<file path="config.mk">
export PLATFORM = asap7
export DESIGN_NAME = traffic_scheduler
export DESIGN_NICKNAME = d
export VERILOG_FILES = /design/src/rtl/traffic_scheduler.sv
export SDC_FILE = /design/constraint.sdc
export NUM_CORES = 1
export LEC_CHECK = 0
export BUFFER_PORTS_ARGS = -buffer_cell BUFx4_ASAP7_75t_R
export CAP_MARGIN = 25
export CORE_ASPECT_RATIO = 0.5
export CORE_MARGIN = 1
export CORE_UTILIZATION = 50
export CORNER = BC
export DETAILED_ROUTE_END_ITERATION = 8
export GPL_TIMING_DRIVEN = 0
export PLACE_DENSITY = 0.77
export SYNTH_ARGS = -nofsm -noshare
export SYNTH_HDL_FRONTEND = slang
export SYNTH_SLANG_ARGS = --single-unit
</file>
<file path="constraint.sdc">
# times in ps, capacitances in fF
create_clock -name clk -period 236 [get_ports clk]
set_clock_uncertainty 20 [all_clocks]
set_input_delay 47.2 -clock clk [delete_from_list [all_inputs] [get_ports clk]]
set_output_delay 47.2 -clock clk [all_outputs]
set_load 5 [all_outputs]
</file>
<file path="src/rtl/traffic_scheduler.sv">
// Four-lane phase sequencer: green -> yellow -> all-red per lane, with empty lanes skipped and emergency preemption.
// Latency: every output is registered and reflects the sec_tick that decided it on the same clk edge.
// Backpressure: none; the sequencer only advances on sec_tick and holds all state while sec_tick is low.
//
// Ports:
//   clk, rst           system clock, synchronous active-high reset
//   sec_tick           one-cycle pulse per second; the only event that advances state
//   car_waiting[3:0]   per-lane vehicle presence, sampled at ticks
//   emerg_req[3:0]     per-lane emergency request level, sampled at ticks
//   active_lane[1:0]   lane owning (or last owning) green
//   phase[1:0]         0 ALLRED, 1 GREEN, 2 YELLOW, 3 EMERG
//   lamp_g/y/r[3:0]    per-lane lamp drives
//   emerg_active       high while phase is EMERG
module traffic_scheduler #(
    parameter int GREEN_T   = 30,
    parameter int YELLOW_T  = 3,
    parameter int CLEAR_T   = 2,
    parameter int MIN_GREEN = 5
) (
    input  logic       clk,
    input  logic       rst,
    input  logic       sec_tick,
    input  logic [3:0] car_waiting,
    input  logic [3:0] emerg_req,
    output logic [1:0] active_lane,
    output logic [1:0] phase,
    output logic [3:0] lamp_g,
    output logic [3:0] lamp_y,
    output logic [3:0] lamp_r,
    output logic       emerg_active
);

    typedef enum logic [1:0] {
        PH_ALLRED = 2'd0,
        PH_GREEN  = 2'd1,
        PH_YELLOW = 2'd2,
        PH_EMERG  = 2'd3
    } phase_e;

    localparam logic [4:0] GREEN_LAST  = 5'(GREEN_T - 1);
    localparam logic [4:0] YELLOW_LAST = 5'(YELLOW_T - 1);
    localparam logic [4:0] CLEAR_LAST  = 5'(CLEAR_T - 1);
    localparam logic [4:0] MIN_LAST    = 5'(MIN_GREEN - 1);

    phase_e     phase_q, phase_d;
    logic [1:0] lane_q, lane_d;
    logic [4:0] cnt_q, cnt_d;
    logic [3:0] lamp_g_q, lamp_g_d;
    logic [3:0] lamp_y_q, lamp_y_d;
    logic [3:0] lamp_r_q, lamp_r_d;
    logic       emerg_q, emerg_d;
    logic       own_emerg;
    logic       other_emerg;

    // Round-robin search starting at cur+1 and wrapping to cur itself;
    // with no cars waiting the rotation still advances by one lane.
    function automatic logic [1:0] next_car_lane(input logic [1:0] cur, input logic [3:0] cars);
        logic [1:0] sel;
        logic [1:0] cand;
        sel = cur + 2'd1;
        // Walk the search order backwards so the earliest hit is written last.
        for (int k = 4; k >= 1; k--) begin
            cand = cur + 2'(k);
            if (cars[cand]) sel = cand;
        end
        return sel;
    endfunction

    function automatic logic [1:0] lowest_req(input logic [3:0] req);
        logic [1:0] sel;
        sel = 2'd0;
        for (int k = 3; k >= 0; k--) begin
            if (req[k]) sel = 2'(k);
        end
        return sel;
    endfunction

    assign own_emerg   = emerg_req[lane_q];
    assign other_emerg = (emerg_req & ~(4'b0001 << lane_q)) != 4'b0000;

    always_comb begin
        phase_d = phase_q;
        lane_d  = lane_q;
        cnt_d   = cnt_q;
        if (sec_tick) begin
            // Saturate so a very long EMERG hold cannot wrap the counter.
            cnt_d = (cnt_q == 5'd31) ? cnt_q : cnt_q + 5'd1;
            case (phase_q)
                PH_ALLRED: begin
                    if (cnt_q == CLEAR_LAST) begin
                        cnt_d = 5'd0;
                        if (emerg_req != 4'b0000) begin
                            phase_d = PH_EMERG;
                            lane_d  = lowest_req(emerg_req);
                        end else begin
                            phase_d = PH_GREEN;
                            lane_d  = next_car_lane(lane_q, car_waiting);
                        end
                    end
                end
                PH_GREEN: begin
                    // Own-lane emergency outranks both yellow exits.
                    if (own_emerg) begin
                        phase_d = PH_EMERG;
                        cnt_d   = 5'd0;
                    end else if (cnt_q == GREEN_LAST || (other_emerg && cnt_q >= MIN_LAST)) begin
                        phase_d = PH_YELLOW;
                        cnt_d   = 5'd0;
                    end
                end
                PH_EMERG: begin
                    if (!own_emerg) begin
                        phase_d = PH_YELLOW;
                        cnt_d   = 5'd0;
                    end
                end
                default: begin
                    if (cnt_q == YELLOW_LAST) begin
                        phase_d = PH_ALLRED;
                        cnt_d   = 5'd0;
                    end
                end
            endcase
        end

        // Lamps are decoded from the next state so they register alongside it.
        lamp_g_d = 4'b0000;
        lamp_y_d = 4'b0000;
        case (phase_d)
            PH_GREEN, PH_EMERG: lamp_g_d = 4'b0001 << lane_d;
            PH_YELLOW:          lamp_y_d = 4'b0001 << lane_d;
            default:            ;
        endcase
        lamp_r_d = ~(lamp_g_d | lamp_y_d);
        emerg_d  = (phase_d == PH_EMERG);
    end

    always_ff @(posedge clk) begin
        if (rst) begin
            phase_q  <= PH_ALLRED;
            lane_q   <= 2'd3;
            cnt_q    <= 5'd0;
            lamp_g_q <= 4'b0000;
            lamp_y_q <= 4'b0000;
            lamp_r_q <= 4'b1111;
            emerg_q  <= 1'b0;
        end else begin
            phase_q  <= phase_d;
            lane_q   <= lane_d;
            cnt_q    <= cnt_d;
            lamp_g_q <= lamp_g_d;
            lamp_y_q <= lamp_y_d;
            lamp_r_q <= lamp_r_d;
            emerg_q  <= emerg_d;
        end
    end

    assign phase        = phase_q;
    assign active_lane  = lane_q;
    assign lamp_g       = lamp_g_q;
    assign lamp_y       = lamp_y_q;
    assign lamp_r       = lamp_r_q;
    assign emerg_active = emerg_q;

endmodule

</file>
==> flow_metrics.env, run 1 <==
export IMPL_worstPathArrival_ps=250
export IMPL_mostFrequentLayoutCell="INVx1"
export IMPL_period_share_pct=102
export IMPL_crit_required_ps=246
export IMPL_drt_vias_per_instance=6.76
export IMPL_io_pins=28
export IMPL_grt_pass1_vias=1416
export IMPL_grtUsagem4_pct=2.68
export IMPL_root_buffer="BUFx2"
export IMPL_vias=1576
export IMPL_final_area_um2=24.6
export IMPL_nets=213
export IMPL_irDropWorstVdd_mv=4.33
export IMPL_syn_nets=177
export IMPL_grt_busiest_layer="M2"
export IMPL_synth_distinct_cells=28
export IMPL_cts_buffers=3
export IMPL_dp_slack_ps=-10.3
export IMPL_core_um2=38.5
export IMPL_placed_area_um2=23.5
export IMPL_syn_area_um2=20.0
export IMPL_crit_type="reg2reg"
export IMPL_routed_wl_um=366
export IMPL_mostFrequentLayoutCells="30 x INVx1, 25 x BUFx4, 20 x DFFHQNx1, 14 x AND3x1, 11 x OA211x2"
export IMPL_wire_per_inst_um=1.57
export IMPL_hold_viol_final=0
export IMPL_hold_slack_ps=13.5
export IMPL_grt_overflow_total=0
export IMPL_ys_seq_area_share_pct=32.0
export IMPL_h_tree_depth=1
export IMPL_layout_drive_gt1_share_pct=40.8
export IMPL_io_buffers=25
export IMPL_avgSynthCellArea_um2=0.121
export IMPL_yosys_warnings=1
export IMPL_clockBufferDepth=2
export IMPL_setup_viol=4
export IMPL_cp_max_fo=7
export IMPL_insertedDiodeCount=0
export IMPL_cap_violations=0
export IMPL_routabilityCongestion=0.508
export IMPL_outcome="finished, violations left"
export IMPL_cts_tree="done"
export IMPL_drt_first_pass_iters=2
export IMPL_fin_ws_ps=-4.09
export IMPL_grt_first_pass_wirelength_um=601
export IMPL_fp_dieArea_um2=70.9
export IMPL_worst_hold_path_type="in2reg"
export IMPL_startpoint_type="flip-flop"
export IMPL_clk_pin_slew_ps=29
export IMPL_fmax_mhz=4170
export IMPL_drc=0
export IMPL_endpoint_kind="flip-flop"
export IMPL_grt_max_degree=14
export IMPL_finalMaxSlewViolations=0
export IMPL_hold_buffers=0
export IMPL_rows=16
export IMPL_grtUsagem3_pct=12.4
export IMPL_hpwl_um=279
export IMPL_p_leak_nw=16.3
export IMPL_fin_util_pct=63.8
export IMPL_failed_checks="negative setup slack"
export IMPL_ant_nets=0
export IMPL_synth_seq_cells=22
export IMPL_start_util_pct=52.1
export IMPL_p_per_area_nw_per_um2=16300
export IMPL_grt_usage_pct=6.35
export IMPL_grt_util_m2_pct=14.6
export IMPL_min_period_ps=240
export IMPL_clock_sinks=22
export IMPL_worst_pin_slew_ps=70.4
export IMPL_power_mw=0.400
export IMPL_die_h_um=6.48
export IMPL_max_slew_margin_pct=78.0
export IMPL_drtIter0Drc=19
export IMPL_clk_latency_ps=35
export IMPL_area_growth_pct=22.5
export IMPL_die_w_um=11.0
export IMPL_rsz0062_at_grt="true"
export IMPL_synthCells=166
==> routing by layer <==
metal	wire length, µm	vias to the layer above
M7	0	-
M6	0	0
M5	6	0
M4	36	11
M3	171	94
M2	151	819
M1	-	652
==> final cells by class <==
cell class | count | area (µm²)
Buffer | 6 | 0.510
Clock buffer | 3 | 0.219
Clock inverter | 1 | 0.0729
Fill cell | 213 | 13.9
Inverter | 34 | 1.56
Multi-Input combinational cell | 103 | 11.6
Sequential cell | 22 | 6.44
Tap cell | 32 | 0.933
Timing Repair Buffer | 32 | 3.22
==> where the power goes <==
group / internal (mW) / switching (mW) / leakage (nW)
clock: 0.0198 / 0.0449 / 0.179
combinational: 0.0755 / 0.0926 / 12.6
sequential: 0.161 / 0.00705 / 3.48
==> worst max-delay path, stage by stage (launching register included) <==
cell      delay, ps
DFFHQNx2         53
AND4x1           31
INVx2             7
OR5x1            38
AO21x1           22
AOI211x1         34
AO211x2          27
==> stage by stage <==
| step | setup TNS (ps) | instances |
|---|---|---|
| 6_report | -9.69 | 233 |
| 5_1_grt | -53.5 | 233 |
| 4_1_cts | -10.1 | 229 |
| 3_5_place_dp | -78.9 | 223 |
| 3_3_place_gp | -74.2 | 223 |
| 2_1_floorplan | 0 | 166 |
==> flip-flops by register name, summed over array words and instances (netlist names) <==
name / count
cnt_q: 5
lamp_g: 4
lamp_r: 4
lamp_y: 4
active_lane: 2
phase: 2
emerg_active: 1
==> path summary, 6_finish.rpt <==
path         startpoint           end  slack (ps)  depth (start not counted)
max            cnt_q[4]     lamp_r[3]          -4                          6
min                 rst      cnt_q[2]          13                          3
max reg2reg    cnt_q[4]     lamp_r[3]          -4                          6
min reg2reg    phase[0]  emerg_active          39                          2
==> logic make-up after synthesis <==
family                 Yosys count  synth area share (%)
buffers and inverters           41                  11.1
and+or+nand+nor                 55                  26.3
DFF                             22                  32.0
AOI/OAI and AO/OA               48                  30.7
==> Yosys cell counts <==
cell,instances,area [µm²]
AO211x2,5,1.17
OR4x1,8,0.816
OAI21x1,4,0.467
AND2x2,3,0.262
AND4x1,5,0.510
OA211x2,11,1.28
OR5x1,1,0.117
AOI211x1,2,0.350
NOR2x1,7,0.612
OA22x2,1,0.146
DFFHQNx1,22,6.42
OA31x2,1,0.219
OR3x1,7,0.612
INVx2,3,0.175
AND5x2,1,0.292
AND3x1,14,1.22
INVx1,30,1.31
AND5x1,1,0.117
BUFx6f,2,0.292
AO21x1,7,0.612
NAND2x1,6,0.525
OAI22x1,2,0.292
OR2x2,2,0.175
INVx3,1,0.0729
AOI21x1,6,0.700
AO21x2,1,0.102
OA21x2,8,0.816
BUFx2,5,0.365
==> repair_timing <==
action,CTS,global route
pin swaps,4,6
setup buffers,2,5
resized for setup,2,1
setup endpoints to repair,8,12
endpoints found under the hold margin,0,0
Note: power is estimated with default switching activity, not from simulation.
==> run 2: changes to the inputs <==
--- a/config.mk
+++ b/config.mk
@@ -7,13 +7,15 @@
 export LEC_CHECK = 0
 export BUFFER_PORTS_ARGS = -buffer_cell BUFx4_ASAP7_75t_R
 export CAP_MARGIN = 25
+export CELL_PAD_IN_SITES_DETAIL_PLACEMENT = 0
+export CELL_PAD_IN_SITES_GLOBAL_PLACEMENT = 2
 export CORE_ASPECT_RATIO = 0.5
 export CORE_MARGIN = 1
-export CORE_UTILIZATION = 50
+export CORE_UTILIZATION = 32
 export CORNER = BC
 export DETAILED_ROUTE_END_ITERATION = 8
 export GPL_TIMING_DRIVEN = 0
-export PLACE_DENSITY = 0.77
+export PLACE_DENSITY_LB_ADDON = 0.1
 export SYNTH_ARGS = -nofsm -noshare
 export SYNTH_HDL_FRONTEND = slang
 export SYNTH_SLANG_ARGS = --single-unit
==> constraint.sdc (replaced) <==
# times in ps, capacitances in fF
create_clock -name clk -period 210 [get_ports clk]
set_clock_uncertainty 20 [all_clocks]
set_input_delay 42 -clock clk [delete_from_list [all_inputs] [get_ports clk]]
set_output_delay 42 -clock clk [all_outputs]
set_load 5 [all_outputs]
==> run 2 against run 1 <==
- the flow still finishes with violations (negative setup slack)
- sequential share of layout area decreased by 1.3 points
- fmax up 2.7%
- cell count grew 6.9%
- worst setup slack worse by 20 ps
- total power is 19% higher
- largest power group is now combinational logic
==> flow_metrics.env, run 2 (synthesis gave the netlist of run 1 again) <==
export IMPL_hold_buffers=0
export IMPL_clockBufferDepth=2
export IMPL_fin_ws_ps=-23.8
export IMPL_irDropWorstVdd_mv=5.92
export IMPL_grt_first_pass_wirelength_um=689
export IMPL_start_util_pct=33.4
export IMPL_period_share_pct=111
export IMPL_crit_type="reg2reg"
export IMPL_rsz0062_at_grt="true"
export IMPL_fin_cells=249
export IMPL_ant_nets=0
export IMPL_failed_checks="negative setup slack"
export IMPL_grt_usage_pct=5.29
export IMPL_drt_vias_per_instance=6.29
export IMPL_io_buffers=25
export IMPL_hold_viol_final=0
export IMPL_hold_slack_ps=6.36
export IMPL_startpoint_type="flip-flop"
export IMPL_clock_sinks=22
export IMPL_grt_pass1_vias=1493
export IMPL_die_w_um=13.2
export IMPL_cts_buffers=3
export IMPL_p_leak_nw=18.0
export IMPL_max_slew_margin_pct=77.2
export IMPL_wl_m3_um=172
export IMPL_drc=0
export IMPL_grt_overflow_total=0
export IMPL_die_h_um=7.60
export IMPL_cap_violations=0
export IMPL_min_period_ps=234
export IMPL_root_buffer="BUFx4"
export IMPL_endpoint_kind="flip-flop"
export IMPL_outcome="finished, violations left"
export IMPL_fp_dieArea_um2=100
export IMPL_largest_register_ffs=5
export IMPL_grt_max_degree=14
export IMPL_wire_per_inst_um=1.68
export IMPL_worst_hold_path_type="in2reg"
export IMPL_area_growth_pct=29.2
export IMPL_layout_drive_gt1_share_pct=44.5
export IMPL_fmax_mhz=4280
export IMPL_p_per_area_nw_per_um2=18400
export IMPL_cp_max_fo=7
export IMPL_mostFrequentLayoutCells="30 x INVx1, 28 x BUFx4, 19 x DFFHQNx1, 14 x BUFx3, 13 x AND3x1"
export IMPL_nets=221
export IMPL_worst_pin_slew_ps=72.9
export IMPL_regMostFlops="cnt_q"
export IMPL_fin_util_pct=43.1
export IMPL_drtIter0Drc=37
export IMPL_finalMaxSlewViolations=0
export IMPL_hpwl_um=311
export IMPL_routabilityCongestion=0.526
export IMPL_crit_required_ps=223
export IMPL_io_pins=28
export IMPL_rows=20
export IMPL_h_tree_depth=1
export IMPL_top_layer="M5"
export IMPL_worstPathArrival_ps=247
export IMPL_wl_m4_um=32
export IMPL_power_mw=0.476
export IMPL_vias=1566
export IMPL_routed_wl_um=419
export IMPL_insertedDiodeCount=0
export IMPL_m2Wirelength_um=201
export IMPL_setup_viol=19
export IMPL_drt_first_pass_iters=3
export IMPL_mostFrequentLayoutCell="INVx1"
export IMPL_cts_tree="done"
export IMPL_fillCellCount=322
export IMPL_core_um2=60.1
export IMPL_clk_latency_ps=40
export IMPL_clk_pin_slew_ps=19
export IMPL_dp_cells=231
run 2: cell types whose count changed in the layout (fill, tap and decap cells not counted), sizes merged:
cell,previous run,this run
BUF,41,49
run 2: worst max-delay path, cell delays in order, from the launching register on:
cell	delay [ps]
DFFHQNx1	45
AND4x1	29
INVx2	7
OR5x1	39
AO21x1	23
AOI211x1	35
AO211x2	28
run 2: worst paths after layout:
kind,depth (start not counted),to,startpoint,slack (ps)
setup / recovery,6,lamp_r[1],phase[0],-24
hold reg to reg,2,emerg_active,phase[0],39
hold / removal,3,cnt_q[2],rst,6
setup reg to reg,6,lamp_r[1],phase[0],-24
run 2: where the power goes:
group / leakage [nW] / internal (mW) / switching (mW) / total (mW)
combinational: 14.2 / 0.0926 / 0.106 / 0.199
clock: 0.277 / 0.0370 / 0.0509 / 0.0880
sequential: 3.52 / 0.181 / 0.00863 / 0.190
total: 18.0 / 0.311 / 0.165 / 0.476
run 2: routing by layer:
metal,GRT usage (%),up-vias
M4,2.12,15
M7,0,-
M5,1.76,0
M6,0,0
M1,-,668
M2,13.2,807
M3,9.01,76
run 2: area by class of cell:
| cell class | instances | area [µm²] | share of cell area [%] |
|---|---|---|---|
| multi-input cells | 103 | 11.8 | 45.4 |
| flip-flops and latches | 22 | 6.46 | 24.9 |
| repair buffers | 41 | 4.13 | 15.9 |
| inverters | 34 | 1.56 | 6.02 |
| well taps | 40 | 1.17 | 4.50 |
| plain buffers | 5 | 0.452 | 1.74 |
| clock buffers | 3 | 0.306 | 1.18 |
| clock inverters | 1 | 0.0729 | 0.281 |
run 2: metrics by stage:
stage          TNS (ps)  area, µm²  worst slack [ps]
6_report           -270       25.9             -23.8
5_1_grt            -373       25.9             -30.0
4_1_cts            -374       25.7             -31.4
3_5_place_dp       -495       24.0             -38.2
3_3_place_gp       -504       24.0             -38.2
2_1_floorplan      -250       20.2             -21.9
run 2: what timing repair did:
| item | 4_1_cts | 5_1_grt |
|---|---|---|
| resized for setup | 10 | 4 |
| pin swaps | 13 | 19 |
| hold endpoints to repair | 0 | 0 |
| cloned | 0 | 0 |
| setup endpoints to repair | 22 | 23 |
| setup buffers | 11 | 7 |
==> run 3: changes to the inputs <==
--- a/config.mk
+++ b/config.mk
@@ -16,6 +16,8 @@
 export DETAILED_ROUTE_END_ITERATION = 8
 export GPL_TIMING_DRIVEN = 0
 export PLACE_DENSITY_LB_ADDON = 0.1
+export REMOVE_ABC_BUFFERS = 1
+export SLEW_MARGIN = 20
 export SYNTH_ARGS = -nofsm -noshare
 export SYNTH_HDL_FRONTEND = slang
 export SYNTH_SLANG_ARGS = --single-unit
==> run 3 against run 2 <==
- the run still ends with negative setup slack unresolved
- routed wire length increased by 1.7%
- register-to-register slack better by 7 ps
- sequential share of layout area is 0.30 points lower
- first-iteration DRC count down 84%
- clock-buffer cell count grew 1
- combinational power is essentially flat
- global-route usage hardly changed
- clock power is 9.2% higher
- sequential power hardly changed
- worst hold slack improved by 2.2 ps
- core utilization increased by 0.83 points
==> flow_metrics.env, run 3 (synthesis gave the netlist of run 1 again) <==
export IMPL_grtUsagem4_pct=2.04
export IMPL_p_leak_nw=18.9
export IMPL_worstPathArrival_ps=240
export IMPL_rows=20
export IMPL_drt_vias_per_instance=6.35
export IMPL_cap_violations=0
export IMPL_p_sw_share_pct=33.8
export IMPL_grt_max_degree=14
export IMPL_clockPowerShare_pct=19.6
export IMPL_cts_tree="done"
export IMPL_hold_slack_ps=8.56
export IMPL_grt_overflow_total=0
export IMPL_placed_area_um2=23.3
export IMPL_crit_required_ps=224
export IMPL_routabilityCongestion=0.516
export IMPL_clk_latency_ps=40
export IMPL_max_slew_margin_pct=79.3
export IMPL_combPwrFrac_pct=40.9
export IMPL_vias=1619
export IMPL_die_h_um=7.60
export IMPL_setup_viol=16
export IMPL_io_buffers=27
export IMPL_drtIter0Drc=6
export IMPL_min_period_ps=226
export IMPL_period_share_pct=108
export IMPL_clockBufferDepth=2
export IMPL_grt_pass1_vias=1477
export IMPL_fmax_mhz=4420
export IMPL_worst_pin_slew_ps=66.2
export IMPL_rsz0062_at_grt="true"
export IMPL_grt_first_pass_wirelength_um=686
export IMPL_start_util_pct=33.4
export IMPL_finalMaxSlewViolations=0
export IMPL_hold_viol_final=0
export IMPL_cts_buffers=3
export IMPL_area_growth_pct=31.7
export IMPL_seq_power_share_pct=39.5
export IMPL_power_mw=0.489
export IMPL_insertedDiodeCount=0
export IMPL_failed_checks="negative setup slack"
export IMPL_core_um2=60.1
export IMPL_irDropWorstVdd_mv=9.40
export IMPL_routed_wl_um=426
export IMPL_drt_first_pass_iters=2
export IMPL_startpoint_type="flip-flop"
export IMPL_grtUsagem3_pct=9.46
export IMPL_rr_worst_depth=5
export IMPL_grt_util_m2_pct=12.9
export IMPL_root_buffer="BUFx4"
export IMPL_grt_usage_pct=5.26
export IMPL_wire_per_inst_um=1.67
export IMPL_ant_nets=0
export IMPL_fp_dieArea_um2=100
export IMPL_switchingPower_mw=0.165
export IMPL_p_int_mw=0.324
export IMPL_fin_ws_ps=-16.4
export IMPL_final_area_um2=26.4
export IMPL_largest_register_ffs=5
export IMPL_outcome="finished, violations left"
export IMPL_crit_type="reg2reg"
export IMPL_drc=0
export IMPL_h_tree_depth=1
export IMPL_worstHoldPathCells=3
export IMPL_hpwl_um=310
export IMPL_nets=227
export IMPL_grt_busiest_layer="M2"
export IMPL_endpoint_kind="flip-flop"
export IMPL_p_per_area_nw_per_um2=18500
export IMPL_clock_sinks=22
export IMPL_clk_pin_slew_ps=18
export IMPL_regMostFlops="cnt_q"
export IMPL_mostFrequentLayoutCells="29 x INVx1, 29 x BUFx4, 21 x BUFx3, 16 x DFFHQNx1, 13 x AND3x1"
export IMPL_die_w_um=13.2
export IMPL_layout_drive_gt1_share_pct=47.0
export IMPL_worst_hold_path_type="in2reg"
export IMPL_cp_max_fo=7
export IMPL_io_pins=28
-- run 3: cell types whose count changed in the layout (fill, tap and decap cells not counted), moves of 2 or more --
cell | previous run | this run
BUFx2 | 3 | 0
BUFx3 | 14 | 21
BUFx4f | 0 | 2
DFFHQNx1 | 19 | 16
DFFHQNx2 | 3 | 6
-- run 3: final cells by class --
type                    count  area [µm²]
multi-input cells         103        11.5
flip-flops and latches     22        6.50
repair buffers             52        5.19
inverters                  34        1.59
clock buffers               4       0.423
well taps                  40        1.17
fillers                   346        33.7
-- run 3: critical path: stages (launching register included) --
cell and delay, ps:
DFFHQNx1 59, INVx1 17, OR5x1 41, AO21x1 21
AOI211x1 32, AO211x2 27
-- run 3: final timing paths --
check,to,slack [ps],startpoint
max,lamp_r[1],-16,phase[1]
min,cnt_q[2],9,rst
max reg2reg,lamp_r[1],-16,phase[1]
min reg2reg,cnt_q[0],53,cnt_q[0]
-- run 3: metal layers --
layer / wire [µm] / part of all wire (%) / up-vias
M1: - / - / 680
M2: 194 / 46 / 841
M3: 180 / 42 / 84
M4: 38 / 8.9 / 14
M5: 12 / 2.8 / 0
M6: 0 / 0 / 0
M7: 0 / 0 / -
-- run 3: timing repair --
action                                  CTS  global route
endpoints found under the setup margin   24            20
gates resized for setup                  12             2
endpoints found under the hold margin     0             0
hold buffers                              0             0
setup buffers                            16             9
pin swaps                                25            11
-- run 3: power by group through the flow --
stage	clock network, mW	logic (mW)	registers, mW
after floorplan	0	0.126	0.201
after global placement	0	0.169	0.203
after detailed placement	0	0.169	0.203
after CTS	0.0971	0.192	0.194
after global routing	0.101	0.208	0.194
final	0.0961	0.200	0.193
-- run 3: metrics by stage --
stage          utilization [%]  setup TNS (ps)  worst slack [ps]  std cells
6_report                  44.0            -188             -16.4        255
5_1_grt                   44.0            -282             -24.1        255
2_1_floorplan                -            -582             -35.6        159
3_5_place_dp              38.8            -735             -42.1        226
3_3_place_gp              38.8            -764             -43.4        226
4_1_cts                   42.6            -185             -22.3        246
